**src/rtl/ddr_a2m_cmd_split_pkg.sv**
```systemverilog
// Shared AXI parameters for the AXI-to-MBA command splitter: beat-size codes,
// FSM state encoding and the per-command byte-count helper.
package ddr_a2m_cmd_split_pkg;

  localparam logic [2:0] P_ASIZE_1  = 3'd0;
  localparam logic [2:0] P_ASIZE_2  = 3'd1;
  localparam logic [2:0] P_ASIZE_4  = 3'd2;
  localparam logic [2:0] P_ASIZE_8  = 3'd3;
  localparam logic [2:0] P_ASIZE_16 = 3'd4;

  localparam int P_TOTAL_W = 13;

  typedef enum logic [0:0] {
    ST_IDLE  = 1'b0,
    ST_SPLIT = 1'b1
  } state_e;

  // Bytes in the next command: what is left, clipped at the chunk boundary.
  function automatic logic [8:0] chunk_bytes(input logic [12:0] rem,
                                             input logic [8:0]  space);
    if (rem < {4'd0, space}) begin
      return rem[8:0];
    end else begin
      return space;
    end
  endfunction

endpackage

```
**src/rtl/ddr_a2m_cmd_split_if.sv**
```systemverilog
// AXI address channel in, MBA command channel out, plus the illegal-size flag.
interface ddr_a2m_cmd_split_if;
  logic        AXVALID;
  logic        AXREADY;
  logic [31:0] AXADDR;
  logic [7:0]  AXLEN;
  logic [2:0]  AXSIZE;
  logic [3:0]  AXID;
  logic        MVALID;
  logic        MREADY;
  logic [31:0] MADDR;
  logic [8:0]  MBYTES;
  logic [3:0]  MID;
  logic        MLAST;
  logic        ERR;

  modport slave (
    input  AXVALID, AXADDR, AXLEN, AXSIZE, AXID, MREADY,
    output AXREADY, MVALID, MADDR, MBYTES, MID, MLAST, ERR
  );

  modport master (
    output AXVALID, AXADDR, AXLEN, AXSIZE, AXID, MREADY,
    input  AXREADY, MVALID, MADDR, MBYTES, MID, MLAST, ERR
  );
endinterface

```
**src/rtl/ddr_a2m_cmd_split_total.sv**
```systemverilog
// AXI total transfer size: (AXLEN+1) << AXSIZE for sizes up to 16 bytes,
// zero for any wider beat code so the caller can flag it.
module ddr_a2m_cmd_split_total
  import ddr_a2m_cmd_split_pkg::*;
(
  input  logic [7:0]           len_i,
  input  logic [2:0]           size_i,
  output logic [P_TOTAL_W-1:0] total_o
);

  logic [P_TOTAL_W-1:0] beats_s;

  assign beats_s = {5'd0, len_i} + 13'd1;

  // Scale the beat count by the beat size.
  always_comb begin
    total_o = 13'd0;
    case (size_i)
      P_ASIZE_1:  total_o = beats_s;
      P_ASIZE_2:  total_o = beats_s << 1;
      P_ASIZE_4:  total_o = beats_s << 2;
      P_ASIZE_8:  total_o = beats_s << 3;
      P_ASIZE_16: total_o = beats_s << 4;
      default:    total_o = 13'd0;
    endcase
  end

endmodule

```
**src/rtl/ddr_a2m_cmd_split.sv**
```systemverilog
// Splits one AXI INCR address command into MBA commands that never cross a
// P_CHUNK-byte boundary; one burst in flight, no AXI accept while splitting.
module ddr_a2m_cmd_split
  import ddr_a2m_cmd_split_pkg::*;
#(
  parameter int P_CHUNK = 64
) (
  input logic                CLK,
  input logic                RST_N,
  ddr_a2m_cmd_split_if.slave bus
);

  localparam int OFS_W = $clog2(P_CHUNK);

  state_e                state_q;
  logic [31:0]           addr_q;
  logic [P_TOTAL_W-1:0]  rem_q;
  logic [3:0]            id_q;
  logic                  axready_q;
  logic                  mvalid_q;
  logic                  err_q;

  logic [P_TOTAL_W-1:0]  total_s;
  logic [OFS_W-1:0]      ofs_s;
  logic [8:0]            space_s;
  logic [8:0]            mbytes_s;
  logic                  mlast_s;
  logic                  ax_fire_s;
  logic                  m_fire_s;

  ddr_a2m_cmd_split_total u_total (
    .len_i   (bus.AXLEN),
    .size_i  (bus.AXSIZE),
    .total_o (total_s)
  );

  assign ofs_s     = addr_q[OFS_W-1:0];
  assign space_s   = 9'(P_CHUNK) - 9'(ofs_s);
  assign ax_fire_s = bus.AXVALID & axready_q;
  assign m_fire_s  = bus.MREADY & mvalid_q;

  // Current command size and last flag, from registered state only.
  always_comb begin
    mbytes_s = 9'd0;
    mlast_s  = 1'b0;
    if (state_q == ST_SPLIT) begin
      mbytes_s = chunk_bytes(rem_q, space_s);
      mlast_s  = ({4'd0, mbytes_s} == rem_q);
    end else begin
      mbytes_s = 9'd0;
      mlast_s  = 1'b0;
    end
  end

  // Burst FSM with registered handshake and error outputs.
  always_ff @(posedge CLK) begin
    if (!RST_N) begin
      state_q   <= ST_IDLE;
      addr_q    <= 32'd0;
      rem_q     <= 13'd0;
      id_q      <= 4'd0;
      axready_q <= 1'b1;
      mvalid_q  <= 1'b0;
      err_q     <= 1'b0;
    end else begin
      err_q <= 1'b0;
      case (state_q)
        ST_IDLE: begin
          if (ax_fire_s) begin
            if (total_s != 13'd0) begin
              addr_q    <= bus.AXADDR;
              rem_q     <= total_s;
              id_q      <= bus.AXID;
              state_q   <= ST_SPLIT;
              axready_q <= 1'b0;
              mvalid_q  <= 1'b1;
            end else begin
              err_q <= 1'b1;
            end
          end
        end
        ST_SPLIT: begin
          if (m_fire_s) begin
            addr_q <= addr_q + {23'd0, mbytes_s};
            rem_q  <= rem_q - {4'd0, mbytes_s};
            if (mlast_s) begin
              state_q   <= ST_IDLE;
              axready_q <= 1'b1;
              mvalid_q  <= 1'b0;
            end
          end
        end
        default: begin
          state_q   <= ST_IDLE;
          axready_q <= 1'b1;
          mvalid_q  <= 1'b0;
        end
      endcase
    end
  end

  assign bus.AXREADY = axready_q;
  assign bus.MVALID  = mvalid_q;
  assign bus.MADDR   = addr_q;
  assign bus.MBYTES  = mbytes_s;
  assign bus.MID     = id_q;
  assign bus.MLAST   = mlast_s;
  assign bus.ERR     = err_q;

endmodule
```
**src/flat_wrapper.sv**
```systemverilog
// flat-port wrapper written by rule: the top's interface ports become plain ports
module ddr_a2m_cmd_split_flat import ddr_a2m_cmd_split_pkg::*;
#(
  parameter int P_CHUNK = 64
)
  (CLK, RST_N, bus_AXVALID, bus_AXADDR, bus_AXLEN, bus_AXSIZE, bus_AXID, bus_MREADY, bus_AXREADY, bus_MVALID, bus_MADDR, bus_MBYTES, bus_MID, bus_MLAST, bus_ERR);
  ddr_a2m_cmd_split_if bus_i ();
  input logic CLK;
  input logic RST_N;
  input wire logic [$bits(bus_i.AXVALID)-1:0] bus_AXVALID;
  input wire logic [$bits(bus_i.AXADDR)-1:0] bus_AXADDR;
  input wire logic [$bits(bus_i.AXLEN)-1:0] bus_AXLEN;
  input wire logic [$bits(bus_i.AXSIZE)-1:0] bus_AXSIZE;
  input wire logic [$bits(bus_i.AXID)-1:0] bus_AXID;
  input wire logic [$bits(bus_i.MREADY)-1:0] bus_MREADY;
  output wire logic [$bits(bus_i.AXREADY)-1:0] bus_AXREADY;
  output wire logic [$bits(bus_i.MVALID)-1:0] bus_MVALID;
  output wire logic [$bits(bus_i.MADDR)-1:0] bus_MADDR;
  output wire logic [$bits(bus_i.MBYTES)-1:0] bus_MBYTES;
  output wire logic [$bits(bus_i.MID)-1:0] bus_MID;
  output wire logic [$bits(bus_i.MLAST)-1:0] bus_MLAST;
  output wire logic [$bits(bus_i.ERR)-1:0] bus_ERR;
  assign bus_i.AXVALID = bus_AXVALID;
  assign bus_i.AXADDR = bus_AXADDR;
  assign bus_i.AXLEN = bus_AXLEN;
  assign bus_i.AXSIZE = bus_AXSIZE;
  assign bus_i.AXID = bus_AXID;
  assign bus_i.MREADY = bus_MREADY;
  assign bus_AXREADY = bus_i.AXREADY;
  assign bus_MVALID = bus_i.MVALID;
  assign bus_MADDR = bus_i.MADDR;
  assign bus_MBYTES = bus_i.MBYTES;
  assign bus_MID = bus_i.MID;
  assign bus_MLAST = bus_i.MLAST;
  assign bus_ERR = bus_i.ERR;
  ddr_a2m_cmd_split #(.P_CHUNK(P_CHUNK)) u_core (.CLK(CLK), .RST_N(RST_N), .bus(bus_i));
endmodule
```
**config.mk**
```make
export PLATFORM = ihp-sg13g2
export DESIGN_NAME = ddr_a2m_cmd_split_flat
export DESIGN_NICKNAME = d
export VERILOG_FILES = /design/src/rtl/ddr_a2m_cmd_split_pkg.sv /design/src/rtl/ddr_a2m_cmd_split_if.sv /design/src/rtl/ddr_a2m_cmd_split_total.sv /design/src/rtl/ddr_a2m_cmd_split.sv /design/src/flat_wrapper.sv
export SDC_FILE = /design/constraint.sdc
export NUM_CORES = 1
export LEC_CHECK = 0
export ABC_AREA = 1
export BUFFER_PORTS_ARGS = -buffer_cell sg13g2_buf_2
export CAP_MARGIN = 5
export CORE_MARGIN = 17
export CORE_UTILIZATION = 45
export DETAILED_ROUTE_END_ITERATION = 7
export PLACE_DENSITY = 0.67
export RECOVER_POWER = 25
export REMOVE_ABC_BUFFERS = 1
export SLEW_MARGIN = 10
export SYNTH_ARGS = -nofsm -noshare
export SYNTH_HDL_FRONTEND = slang
export SYNTH_SLANG_ARGS = --single-unit
```
**constraint.sdc**
```tcl
create_clock -name CLK -period 3.6 [get_ports CLK]
set_input_delay 0.72 -clock CLK [delete_from_list [all_inputs] [get_ports CLK]]
set_output_delay 0.72 -clock CLK [all_outputs]
set_load 0.01 [all_outputs]
```
Yosys cells after proc, flatten, opt, wreduce, memory -nomap -nowiden
Index checks and enable logic that the tools add are counted.
{"block": "classes", "n_lt_le_gt_ge": 1, "addsub": 4, "reduce_logical": 6, "n_bitwise": 5, "mux": 29, "eq_ne": 9}
{"op": "$mux W32", "count": 3}
{"op": "$pmux W13 S5", "count": 1}
{"op": "$pmux W32 S2", "count": 1}
{"op": "$mux W13", "count": 3}
{"op": "$add A32 B9 Y32", "count": 1}
{"op": "$mux W9", "count": 3}
{"op": "$pmux W13 S2", "count": 1}
{"op": "$mux W1", "count": 14}
{"op": "$eq A9 B13 Y1", "count": 1}
{"op": "$lt A13 B9 Y1", "count": 1}
{"op": "$reduce_bool A13 Y1", "count": 1}
{"op": "$sub A13 B9 Y13", "count": 1}
{"op": "$add A8 B1 Y9 const B", "count": 1}
{"op": "$sub A7 B6 Y8 const A", "count": 1}
{"op": "$eq A3 B2 Y1 const B", "count": 2}
{"op": "$pmux W1 S2", "count": 3}
{"op": "$reduce_and A3 Y1", "count": 2}
{"op": "$ne A2 B1 Y1 const B", "count": 2}
{"op": "$ne A2 B2 Y1 const B", "count": 2}
{"op": "$reduce_and A4 Y1", "count": 1}
{"op": "$eq A3 B1 Y1 const B", "count": 1}
{"op": "$eq A3 B3 Y1 const B", "count": 1}
{"op": "$logic_not A3 Y1", "count": 1}
{"op": "$not A1 Y1", "count": 3}
{"op": "other kinds (2)", "count": 3}
{"block": "totals", "elab_cells": 61, "inputBits": 51, "register_bits": 53}

Longest topological paths before layout
Gate-level depths: netlist (run 1).
{"block": "depth", "word_depth": 9, "depth_mapped": 32, "ltp_nobuf": 30}

Modules after synthesis
From an unflattened synthesis (run 1), not the netlist that was laid out.
{"block": "unflattened", "hier_cells": 682, "area_unflattened_um2": 8122.8}
{"mod": "ddr_a2m_cmd_split", "cells_per_inst": 583, "area_per_inst_um2": 7262.8, "n_inst": 1}
{"mod": "ddr_a2m_cmd_split_total", "cells_per_inst": 99, "area_per_inst_um2": 860.0, "n_inst": 1}

Least setup slack after synthesis (run 1)
Ideal clock, no wire load.
{"block": "synth_timing", "kind": "reg2reg", "startpoint": "reg u_core.addr_q[0], in the netlist u_core.bus.MADDR[0]", "endpoint": "reg u_core.addr_q[30], in the netlist u_core.bus.MADDR[30]", "period_less_slack_ps": 2876, "path_slack_ps": 724, "n_path_buf": 2, "path_stages_with_launch": 25, "required_time_ps": 3474, "arrival_ps": 2750, "cell_sequence": "dfrbpq_1 -> buf_16 -> nor3_2 -> nand4_1 -> inv_1 -> o21ai_1 -> nor3_2 -> nand2_2 -> buf_8 -> a21o_2 -> a21oi_2 -> nand2_1 -> nand2_2 -> nand3_1 -> nand2_2 -> nand2_2 -> nand2_2 -> nand4_1 -> nor3_2 -> nand4_1 -> nor3_2 -> nand2_2 -> xnor2_1 -> o21ai_1 -> a21oi_1"}
{"block": "synth_between", "elab_chain_len": 8}
{"item": "start: declaration", "line_no": "ddr_a2m_cmd_split.sv:16", "source": "logic [31:0] addr_q;"}
{"item": "start signal: assignment", "line_no": "ddr_a2m_cmd_split.sv:71", "source": "addr_q <= bus.AXADDR;"}
{"item": "start signal: assignment", "line_no": "ddr_a2m_cmd_split.sv:84", "source": "addr_q <= addr_q + {23'd0, mbytes_s};"}
{"item": "$sub A7 B6 Y8 *", "line_no": "ddr_a2m_cmd_split.sv:38", "source": "assign space_s = 9'(P_CHUNK) - 9'(ofs_s);"}
{"item": "$lt A13 B9 Y1", "line_no": "ddr_a2m_cmd_split_pkg.sv:21", "source": "if (rem < {4'd0, space}) begin"}
{"item": "$mux W9 *", "line_no": "ddr_a2m_cmd_split_pkg.sv:21"}
{"item": "$mux W9 * (2 in a row)", "line_no": "ddr_a2m_cmd_split.sv:46", "source": "if (state_q == ST_SPLIT) begin"}
{"item": "named net bus_MBYTES[2]", "line_no": "flat_wrapper.sv:19", "source": "output wire logic [$bits(bus_i.MBYTES)-1:0] bus_MBYTES;"}
{"item": "$add A32 B9 Y32 *", "line_no": "ddr_a2m_cmd_split.sv:84"}
{"item": "$mux W32 *", "line_no": "ddr_a2m_cmd_split.sv:83", "source": "if (m_fire_s) begin"}
{"item": "$pmux W32 S2 *", "line_no": "ddr_a2m_cmd_split.sv:67", "source": "case (state_q)"}
Mark *: on every way through the listed nets, which the timed path passes. The rest lies on a longest branch. The select of a mux whose other input is x is not followed.
A chain may end at the register's enable or synchronous reset.

Worst setup path in the final report (run 1)
{"block": "layout_timing", "startpoint": "reg u_core.addr_q[1], in the netlist u_core.bus.MADDR[1]", "endpoint": "reg u_core.addr_q[31], in the netlist u_core.bus.MADDR[31]"}
{"block": "layout_between", "elab_chain_len": 8}
{"item": "$sub A7 B6 Y8", "line_no": "ddr_a2m_cmd_split.sv:38"}
{"item": "$lt A13 B9 Y1", "line_no": "ddr_a2m_cmd_split_pkg.sv:21"}
{"item": "$mux W9", "line_no": "ddr_a2m_cmd_split_pkg.sv:21"}
{"item": "$mux W9 (2 in a row)", "line_no": "ddr_a2m_cmd_split.sv:46"}
{"item": "$add A32 B9 Y32 *", "line_no": "ddr_a2m_cmd_split.sv:84"}
{"item": "$mux W32 *", "line_no": "ddr_a2m_cmd_split.sv:83"}
{"item": "$pmux W32 S2 *", "line_no": "ddr_a2m_cmd_split.sv:67"}
Mark *: on every way between the ends. The rest lies on a longest branch, timed or not. The select of a mux whose other input is x is not followed.

==> results of run 1 <==
==> worst max-delay path by stage <==
stage | from | to | slack (ns)
2_1_floorplan | u_core.state_q$_SDFF_PN0_ | u_core.bus.MADDR[30]$_SDFFE_PN0P_ | 0.15
3_3_place_gp | u_core.bus.MADDR[0]$_SDFFE_PN0P_ | u_core.bus.MADDR[30]$_SDFFE_PN0P_ | 0.33
3_5_place_dp | u_core.bus.MADDR[0]$_SDFFE_PN0P_ | u_core.bus.MADDR[31]$_SDFFE_PN0P_ | 0.07
4_1_cts | u_core.bus.MADDR[0]$_SDFFE_PN0P_ | u_core.bus.MADDR[31]$_SDFFE_PN0P_ | 0.07
5_1_grt | u_core.bus.MADDR[1]$_SDFFE_PN0P_ | u_core.rem_q[11]$_SDFFE_PN0P_ | 0.002
6_report | u_core.bus.MADDR[1]$_SDFFE_PN0P_ | u_core.bus.MADDR[31]$_SDFFE_PN0P_ | 0.31
==> synth_stat cells, types with 8 or more instances <==
| master | count |
|---|---|
| xor2_1 | 8 |
| a21oi_1 | 68 |
| nand2_1 | 105 |
| nand2_2 | 10 |
| nor3_1 | 15 |
| nand4_1 | 10 |
| nand2b_1 | 14 |
| nor2_1 | 38 |
| a221oi_1 | 14 |
| xnor2_1 | 23 |
| inv_1 | 81 |
| a21o_1 | 22 |
| buf_1 | 26 |
| nand3_1 | 32 |
| dfrbpq_1 | 53 |
| o21ai_1 | 61 |
==> area by class of cell <==
class | count | area, µm²
tie | 55 | 399.2
timing repair buffer | 144 | 1188
inverter | 86 | 484.4
clock buffer | 9 | 130.6
multi-input combinational | 465 | 4454
sequential | 53 | 2598
fill | 1055 | 7693
clock inverter | 3 | 16.33
==> state kept, by name (all words and copies together), names as in the netlist <==
signal	flops
u_core.state_q	1
u_core.bus.MADDR	32
u_core.bus.MID	4
u_core.rem_q	13
u_core.bus.AXREADY	1
u_core.bus.MVALID	1
u_core.bus.ERR	1
==> metal layers <==
layer | part of all wire | up-vias | track usage
Metal2 | 0.54 | 2013 | 0.2179
Metal3 | 0.42 | 103 | 0.1243
Metal1 | - | 2459 | -
Metal5 | 0.0023 | - | 0
Metal4 | 0.035 | 2 | 0.006731
==> worst reg2reg max path: cells and delay by family (launching register included) <==
kind | cells | stage delay [ns]
buffers and inverters | 4 | 0.39
and+or+nand+nor | 20 | 2.29
DFF | 1 | 0.25
xor gates and xnor gates | 1 | 0.18
AOI/OAI and AO/OA | 1 | 0.05
==> cell families (layout without fill, tap and decap cells) <==
family | after synthesis | count (layout)
AO/OA/AOI/OAI | 180 | 180
XOR/XNOR | 31 | 31
buffers and inverters | 121 | 242
flip-flops | 53 | 53
other | 2 | 55
AND/OR/NAND/NOR | 254 | 254
==> power breakdown <==
group	switching, mW	internal (mW)	total (mW)
clock network	0.134	0.0950	0.229
logic	0.260	0.162	0.423
registers	0.0356	0.854	0.890
total	0.430	1.11	1.54
==> metrics by stage <==
step	hold slack (ns)	instances	worst slack, ns
after global routing	0.3154	815	0.001967
after floorplan	0.2806	659	0.1527
after global placement	0.2750	793	0.3299
after CTS	0.3028	805	0.06795
final	0.2995	815	0.3103
after detailed placement	0.2881	793	0.07178
==> repair_timing <==
| action | CTS | global route |
|---|---|---|
| endpoints found under the setup margin | 0 | 14 |
| setup buffers | 0 | 10 |
| gates resized for setup | 0 | 2 |
==> metrics.cfg, run 1 <==
[run_status]
outcome = completed

[cts]
cts.sinks = 53
path_clk_slew_ns = 0.05
cts_root_buf = buf_4
ctsHoldBuffers = 0
cts_tree = built
htreeDepth = 3
clock_path_buffers = 2
cts_made_buffers = 9
clock_latency_ns = 0.24

[place]
placed_area_mm2 = 0.009083
numPortBuffers = 97
dpl.hpwl_um = 14320
place.gp.congestion = 0.5168

[synth]
ys.flop_type = dfrbpq_1
synth_xor_area_frac = 0.05687
synth-simple-area-share = 0.2729
yosysWarnings = 1
netlist_area_mm2 = 0.007913
synthMuxAreaShare = 0
yosys.area.top_type = dfrbpq_1
synth-compound-area-share = 0.2332
synth.avg_cell_area_um2 = 12.34
yosysUniqueCellTypes = 40
synth_top_area_share = 0.3281
postSynthCellCount = 641
yosysSeqAreaShare = 0.3281
synth_comb_area_leader = simple AND/OR/NAND/NOR gates
synth_seq_cells = 53
synthTopCellsByArea = dfrbpq_1 (33%), nand2_1 (9.6%), a21oi_1 (7.8%)

[setup_path]
r2r_end = u_core.bus.MADDR[31]$_SDFFE_PN0P_
timing.reg2reg.setup_slack_ns = 0.31
cp_max_fo = 8
ff2ff_path_depth = 26
arrival_ns = 3.40
critPathRequiredTime_ns = 3.71
cp_common_cell = nand2_1
r2r_start = u_core.bus.MADDR[1]$_SDFFE_PN0P_
worst-path-stages = 26
critPathTopFamily = simple AND/OR/NAND/NOR gates
crit_path_start_kind = flop
path_buf_inv = 4
worst-setup-path-type = flop to flop
cpMaxStageDelayCell = dfrbpq_1
slowest_delay_ns = 0.25
setup.worst_path.end_class = flop

[sta]
timing.final.crit_share = 0.9138
max_freq_mhz = 304.0
relSlewSlack = 0.7768
tns_ns = 0
setup_viol = 0
finalHoldViolCount = 0
fin_skew_ns = 0.01509
fin_crit_ns = 3.290
finalMaxSlewViolations = 0
rsz0062_at_grt = false
worst_slew_pin_slew_ns = 0.5597
drv_fanout = 0

[cells_and_area]
mostFrequentLayoutCell = nand2_1
nNetsFinal = 865
drive_above_1_share = 0.1497
stdcell_area_mm2 = 0.009272
area_growth_pct = 17.17
layout_common_cells = nand2_1 (105), inv_1 (84), buf_2 (75), a21oi_1 (68), buf_1 (68)
fin_util = 0.5465
n_antenna_cell = 0

[min_path]
hold_class = flop to flop
hold_depth = 2
hp-start = u_core.bus.MID[1]$_SDFFE_PN0P_
whs_endpoint = u_core.bus.MID[1]$_SDFFE_PN0P_

[global_route]
overflow = 0
grt_max_degree = 9
grt_use_total = 0.08409
grt_pass1_vias = 4506
grt_pass1_wl_um = 27840
antenna_found_initial = 0

[die]
dieWidth_um = 166.6
initial_core_util = 0.4664
fp.dieArea_mm2 = 0.02776
coreArea_mm2 = 0.01696
well_tap_count = 0
rows = 34
die_h_um = 166.6
ios = 100

[power]
power_density_mw_per_mm2 = 166.3
p_leak_nw = 504.0
power_mw = 1.542
ir_drop_mv = 2.395

[detailed_routing]
wl_metal4_um = 623
vias = 4577
viasPerCell = 5.616
drt_iter0_drc = 298
ant_nets = 0
wl_per_cell_um = 21.65
drc = 0
first_pass_iters = 4
drt-metal2-wl_um = 9550
totalWireLength_um = 17640
wl_metal3_um = 7428

[run]
drv_cap = 0

No activity file was read; power rests on OpenSTA's default activity.
==> run 2: changes to the inputs <==
- ABC_AREA: 1 -> default
- PLACE_DENSITY: 0.67 -> default
- PLACE_DENSITY_LB_ADDON: default -> 0.2
- REMOVE_ABC_BUFFERS: 1 -> default
==> metrics.cfg, run 2 <==
[run_status]
outcome = completed

[setup_path]
slowest_delay_ns = 0.37  ; +0.12 ns
critPathTopFamily = simple AND/OR/NAND/NOR gates
cp_max_fo = 8  ; unchanged
path_buf_inv = 3  ; -1
crit_chain = buf_1 -> nor4_2 -> mux2_1 -> nand4_1 -> o21ai_1 -> nand2_1 -> buf_1 -> o21ai_1 -> nand2_1 -> a21oi_1 -> buf_2
setup.worst_path.end_class = primary output
crit_path_start_kind = flop
cpMaxStageDelayCell = nor4_2
arrival_ns = 2.41  ; -0.99 ns
critPathRequiredTime_ns = 2.88  ; -0.83 ns
worst-setup-path-type = flop to primary output

[synth]
ys.flop_type = dfrbpq_1
synthTopCellsByArea = dfrbpq_1 (27%), a21oi_1 (6.1%), buf_1 (5.6%)
synth_top_area_share = 0.2749  ; -0.05320
yosysSeqAreaShare = 0.2749  ; -0.05320
yosysWarnings = 1  ; unchanged
synth.most_common_cell = buf_1
yosysUniqueCellTypes = 32  ; -20%
synth.avg_cell_area_um2 = 12.31  ; -0.25%
postSynthCellCount = 767  ; +20%
yosys-top-cells-count = buf_1 (73), nand2_1 (70), nor2_1 (66), a21oi_1 (64), o21ai_1 (57)
netlist_area_mm2 = 0.009444  ; +19%
yosys.area.top_type = dfrbpq_1
synth_seq_cells = 53  ; unchanged

[detailed_routing]
ant_nets = 0  ; unchanged
vias = 6010  ; +31%
drt_iter0_drc = 429  ; +44%
wl_per_cell_um = 26.29  ; +21%
viasPerCell = 6.518  ; +16%
totalWireLength_um = 24240  ; +37%
first_pass_iters = 5  ; +1
drc = 0  ; unchanged

[sta]
fin_skew_ns = 0.005216  ; -0.009873 ns
drv_fanout = 0  ; unchanged
timing.final.crit_share = 0.8708  ; -0.04297
setup_viol = 0  ; unchanged
tns_ns = 0  ; unchanged
finalMaxSlewViolations = 0  ; unchanged
rsz0062_at_grt = false
max_freq_mhz = 319.0  ; +4.9%
finalHoldViolCount = 0  ; unchanged
setup_ws_ns = 0.4650  ; +0.1547 ns
fin_crit_ns = 3.135  ; -0.1547 ns
worst_slew_pin_slew_ns = 0.4549  ; -0.1048 ns
relSlewSlack = 0.8186  ; +0.04179

[cts]
cts_setup_buffers = 0  ; unchanged
htreeDepth = 3  ; unchanged
cts_root_buf = buf_8
cts_made_buffers = 9  ; unchanged
cts.sinks = 53  ; unchanged
path_clk_slew_ns = 0.03  ; -0.02 ns
ctsHoldBuffers = 0  ; unchanged
clock_latency_ns = 0.18  ; -0.06 ns
cts_tree = built
clock_path_buffers = 2  ; unchanged
cts.repair.resized = 0  ; unchanged

[die]
ios = 100  ; unchanged
rows = 37  ; +8.8%
coreArea_mm2 = 0.02021  ; +19%
die_h_um = 178.9  ; +7.4%
well_tap_count = 0  ; unchanged
fp.dieArea_mm2 = 0.03199  ; +15%
dieWidth_um = 178.9  ; +7.4%
initial_core_util = 0.4674  ; +0.0009440

[power]
p_switching_uw = 523.0  ; +22%
p_int_mw = 1.238  ; +11%
p_comb_frac = 0.292  ; +0.018
pwr-share-seq = 0.509  ; -0.068
power_mw = 1.762  ; +14%
ir_drop_mv = 2.804  ; +17%
swShare = 0.2968  ; +0.01796
clockPowerShare = 0.199  ; +0.050
p_leak_nw = 620.6  ; +23%
power_density_mw_per_mm2 = 164.0  ; -1.4%

[cells_and_area]
area_growth_pct = 13.76
mostFrequentLayoutCell = buf_1
layout_common_cells = buf_1 (99), buf_2 (73), nand2_1 (70), nor2_1 (66), a21oi_1 (64)
nNetsFinal = 972  ; +12%
n_antenna_cell = 0  ; unchanged
largest_register_ffs = 32  ; unchanged
drive_above_1_share = 0.09219  ; -0.05750
stdcell_area_mm2 = 0.01074  ; +16%
fin_util = 0.5317  ; -0.01487

[global_route]
grt_max_degree = 9  ; unchanged
gr-max-usage-layer = Metal2
grt_pass1_vias = 5839  ; +30%
grt_use_total = 0.1012  ; +0.01713
metal4_usage = 0.0008442  ; -0.005887
antenna_found_initial = 0  ; unchanged
grt_pass1_wl_um = 38150  ; +37%
metal2_usage = 0.2526  ; +0.03471
overflow = 0  ; unchanged
use_metal3 = 0.1613  ; +0.03696

[place]
dpl.hpwl_um = 19570  ; +37%
placed_area_mm2 = 0.01056  ; +16%
place.gp.congestion = 0.5314  ; +2.8%
numPortBuffers = 97  ; unchanged
pre_cts_slack_ns = 0.5947  ; +0.5229 ns

[run]
drv_cap = 0  ; unchanged

[min_path]
hold_class = flop to flop

## run 2: cell types whose count changed in the layout (fill, tap and decap cells not counted), moves of 15 or more
cell,change
nand4_1,+17
buf_1,+31
mux2_1,+15
nand2_1,-35
nand3_1,+24
nor2_1,+28
inv_1,-49
nor3_1,+25
and2_1,+23
## run 2: worst register-to-register path, delay by kind of cell, from the launching register on
family / cells / stage delay [ns]
compound gates: 4 / 0.93
simple gates: 3 / 0.81
mux: 2 / 0.40
flops: 1 / 0.23
buf+inv: 3 / 0.55
## run 2: logic make-up after synthesis
family | after synthesis | synth area share
AO/OA/AOI/OAI | 193 | 0.2151
XOR/XNOR | 23 | 0.03535
buffers and inverters | 114 | 0.09203
flip-flops | 53 | 0.2749
multiplexers | 15 | 0.02882
other | 2 | 0.001537
AND/OR/NAND/NOR | 367 | 0.3522
## run 2: worst paths after layout
path | from | endpoint | slack [ns] | depth (start not counted)
hold reg to reg | u_core.bus.MID[1]$_SDFFE_PN0P_ | u_core.bus.MID[1]$_SDFFE_PN0P_ | 0.30 | 2
setup reg to reg | u_core.bus.MADDR[2]$_SDFFE_PN0P_ | u_core.bus.MADDR[10]$_SDFFE_PN0P_ | 0.55 | 12
hold / removal | u_core.bus.MID[1]$_SDFFE_PN0P_ | u_core.bus.MID[1]$_SDFFE_PN0P_ | 0.30 | 2
setup / recovery | u_core.bus.MADDR[2]$_SDFFE_PN0P_ | bus_MBYTES[1] | 0.47 | 11
## run 2: area by class of cell
class                           instances  area [µm²]
Fill cell                            1253        9464
Multi-Input combinational cell        598        5964
Sequential cell                        53        2596
Timing Repair Buffer                  172        1381
Tie cell                               55       399.2
Clock buffer                            9       212.3
Inverter                               32       174.2
Clock inverter                          3       16.33
## run 2: per-layer routing
metal	wire length, µm	vias to the layer above	share of wire
Metal1	-	3015	-
Metal4	1177	4	0.049
Metal2	12070	2752	0.50
Metal5	18	-	0.00074
Metal3	10960	239	0.45
## run 2: power groups by stage
stage | sequential (mW) | clock [mW] | combinational [mW]
6_report | 0.897 | 0.351 | 0.515
5_1_grt | 0.902 | 0.381 | 0.571
4_1_cts | 0.896 | 0.358 | 0.513
3_5_place_dp | 0.904 | 0 | 0.511
3_3_place_gp | 0.902 | 0 | 0.501
2_1_floorplan | 0.891 | 0 | 0.367
## run 2: stage by stage
stage                     cells  hold slack, ns
final                       922          0.3007
after global routing        922          0.3287
after CTS                   922          0.3032
after detailed placement    910          0.2938
after global placement      910          0.2893
after floorplan             820          0.2785
==> run 3: changes to the inputs <==
- BUFFER_PORTS_ARGS: -buffer_cell sg13g2_buf_2 -> default
- DONT_BUFFER_PORTS: default -> 1
==> metrics.cfg, run 3 (same netlist as run 2, synthesis figures left out) <==
[run_status]
outcome = completed

[global_route]
overflow = 0  ; unchanged
antenna_found_initial = 0  ; unchanged
grt_pass1_vias = 5395  ; -7.6%
grt_pass1_wl_um = 36920  ; -3.2%
grt_max_degree = 32  ; +23
grt_use_total = 0.09927  ; -0.001953

[setup_path]
slowest_delay_ns = 0.50  ; +0.13 ns
cpMaxStageDelayCell = a221oi_1
arrival_ns = 3.13  ; +0.72 ns
worst-setup-path-type = flop to flop
crit_path_start_kind = flop
cp_max_fo = 8  ; unchanged
setup.worst_path.end_class = flop
critPathRequiredTime_ns = 3.64  ; +0.76 ns
crit_chain = buf_2 -> nor4_2 -> mux2_1 -> nand4_1 -> o21ai_1 -> nand4_1 -> a21o_1 -> a221oi_1 -> buf_2 -> mux2_1 -> a21oi_1
path_buf_inv = 2  ; -1
critPathTopFamily = compound AO/OA/AOI/OAI gates

[cells_and_area]
seqCellArea_mm2 = 0.002596  ; unchanged
n_antenna_cell = 0  ; unchanged
multiInputGateArea_mm2 = 0.005964  ; unchanged
mostFrequentLayoutCell = nand2_1
area_growth_pct = 3.938
drive_above_1_share = 0.01724  ; -0.07495
nNetsFinal = 862  ; -11%
fillers = 1281  ; +2.2%
layout_common_cells = nand2_1 (70), nor2_1 (66), a21oi_1 (64), buf_1 (60), o21ai_1 (57)
largest_register_ffs = 32  ; unchanged

[power]
p_leak_nw = 669.0  ; +7.8%
clockPowerShare = 0.206  ; +0.007
power_density_mw_per_mm2 = 174.5  ; +6.4%
swShare = 0.2942  ; -0.002632
ir_drop_mv = 3.345  ; +19%
p_switching_uw = 504.0  ; -3.6%
p_comb_frac = 0.264  ; -0.028
p_int_mw = 1.209  ; -2.4%
pwr-share-seq = 0.529  ; +0.020

[detailed_routing]
wl_metal4_um = 1155  ; -1.9%
ant_nets = 0  ; unchanged
wl_per_cell_um = 29.06  ; +11%
drt-metal2-wl_um = 11810  ; -2.2%
totalWireLength_um = 23590  ; -2.6%
wl_metal3_um = 10580  ; -3.5%
first_pass_iters = 4  ; -1
viasPerCell = 6.861  ; +5.3%
drt_iter0_drc = 363  ; -15%
drc = 0  ; unchanged
vias = 5571  ; -7.3%

[die]
well_tap_count = 0  ; unchanged
dieWidth_um = 178.9  ; unchanged
coreArea_mm2 = 0.02021  ; unchanged
initial_core_util = 0.4674  ; unchanged
fp.dieArea_mm2 = 0.03199  ; unchanged
ios = 100  ; unchanged
rows = 37  ; unchanged
die_h_um = 178.9  ; unchanged

[cts]
cts_tree = built
cts_root_buf = buf_8
cts.repair.resized = 0  ; unchanged
htreeDepth = 3  ; unchanged
clock_path_buffers = 2  ; unchanged
path_clk_slew_ns = 0.04  ; about the same
clock_latency_ns = 0.18  ; about the same
ctsHoldBuffers = 0  ; unchanged
cts_setup_buffers = 0  ; unchanged
cts_made_buffers = 9  ; unchanged
cts.sinks = 53  ; unchanged

[sta]
fin_crit_ns = 3.083  ; -0.05189 ns
finalMaxSlewViolations = 0  ; unchanged
fin_skew_ns = 0.006344  ; +0.001128 ns
whs_ns = 0.3136  ; +0.01292 ns
rsz0062_at_grt = false
drv_fanout = 0  ; unchanged
setup_viol = 0  ; unchanged
worst_slew_pin_slew_ns = 0.5832  ; +0.1283 ns
tns_ns = 0  ; unchanged
max_freq_mhz = 324.3  ; +1.7%
relSlewSlack = 0.7674  ; -0.05118
timing.final.crit_share = 0.8564  ; -0.01441
finalHoldViolCount = 0  ; unchanged

[place]
numPortBuffers = 0  ; -100%
dpl.hpwl_um = 18820  ; -3.8%
place.gp.congestion = 0.5158  ; -2.9%

[run]
drv_cap = 0  ; unchanged

[min_path]
hold_class = flop to flop

## run 3: metal layers
metal | part of all wire | GRT usage | vias up
Metal1 | - | - | 2801
Metal2 | 0.50 | 0.2451 | 2557
Metal3 | 0.45 | 0.1596 | 207
Metal4 | 0.049 | 0.001548 | 6
Metal5 | 0.0018 | 0 | -
## run 3: cell type report
class	count	area share
multi-input cells	598	0.6076
flip-flops and latches	53	0.2645
repair buffers	62	0.04621
tie cells	55	0.04067
clock buffers	9	0.02163
inverters	32	0.01774
clock inverters	3	0.001664
## run 3: final timing paths
check / start / to / slack (ns) / depth (start not counted)
worst max-delay path: u_core.bus.MADDR[2]$_SDFFE_PN0P_ / u_core.bus.MADDR[13]$_SDFFE_PN0P_ / 0.52 / 11
worst min-delay path: u_core.rem_q[12]$_SDFFE_PN0P_ / u_core.rem_q[12]$_SDFFE_PN0P_ / 0.31 / 2
worst max register to register: u_core.bus.MADDR[2]$_SDFFE_PN0P_ / u_core.bus.MADDR[13]$_SDFFE_PN0P_ / 0.52 / 11
worst min register to register: u_core.rem_q[12]$_SDFFE_PN0P_ / u_core.rem_q[12]$_SDFFE_PN0P_ / 0.31 / 2
## run 3: power groups by stage
| stage | registers (mW) | clock network, mW | logic (mW) |
|---|---|---|---|
| floorplan | 0.891 | 0 | 0.367 |
| global placement | 0.915 | 0 | 0.439 |
| detailed placement | 0.916 | 0 | 0.446 |
| CTS | 0.908 | 0.359 | 0.449 |
| global route | 0.912 | 0.383 | 0.504 |
| finish | 0.907 | 0.354 | 0.453 |
## run 3: per-stage QoR
step	setup slack (ns)	total power [mW]	util	area, µm²	std cells
3_5_place_dp	0.5647	1.362	0.4745	9587	800
3_3_place_gp	0.6947	1.354	0.4745	9587	800
4_1_cts	0.5416	1.715	0.4858	9816	812
5_1_grt	0.2221	1.799	0.4858	9816	812
6_report	0.5169	1.713	0.4858	9816	812
2_1_floorplan	1.211	1.258	-	9829	820
## run 3: worst min-delay path, delay by kind of cell, from the launching register on
| kind | cells | cell delay (ns) |
|---|---|---|
| compound gates | 1 | 0.05 |
| flops | 1 | 0.18 |
| simple gates | 1 | 0.04 |
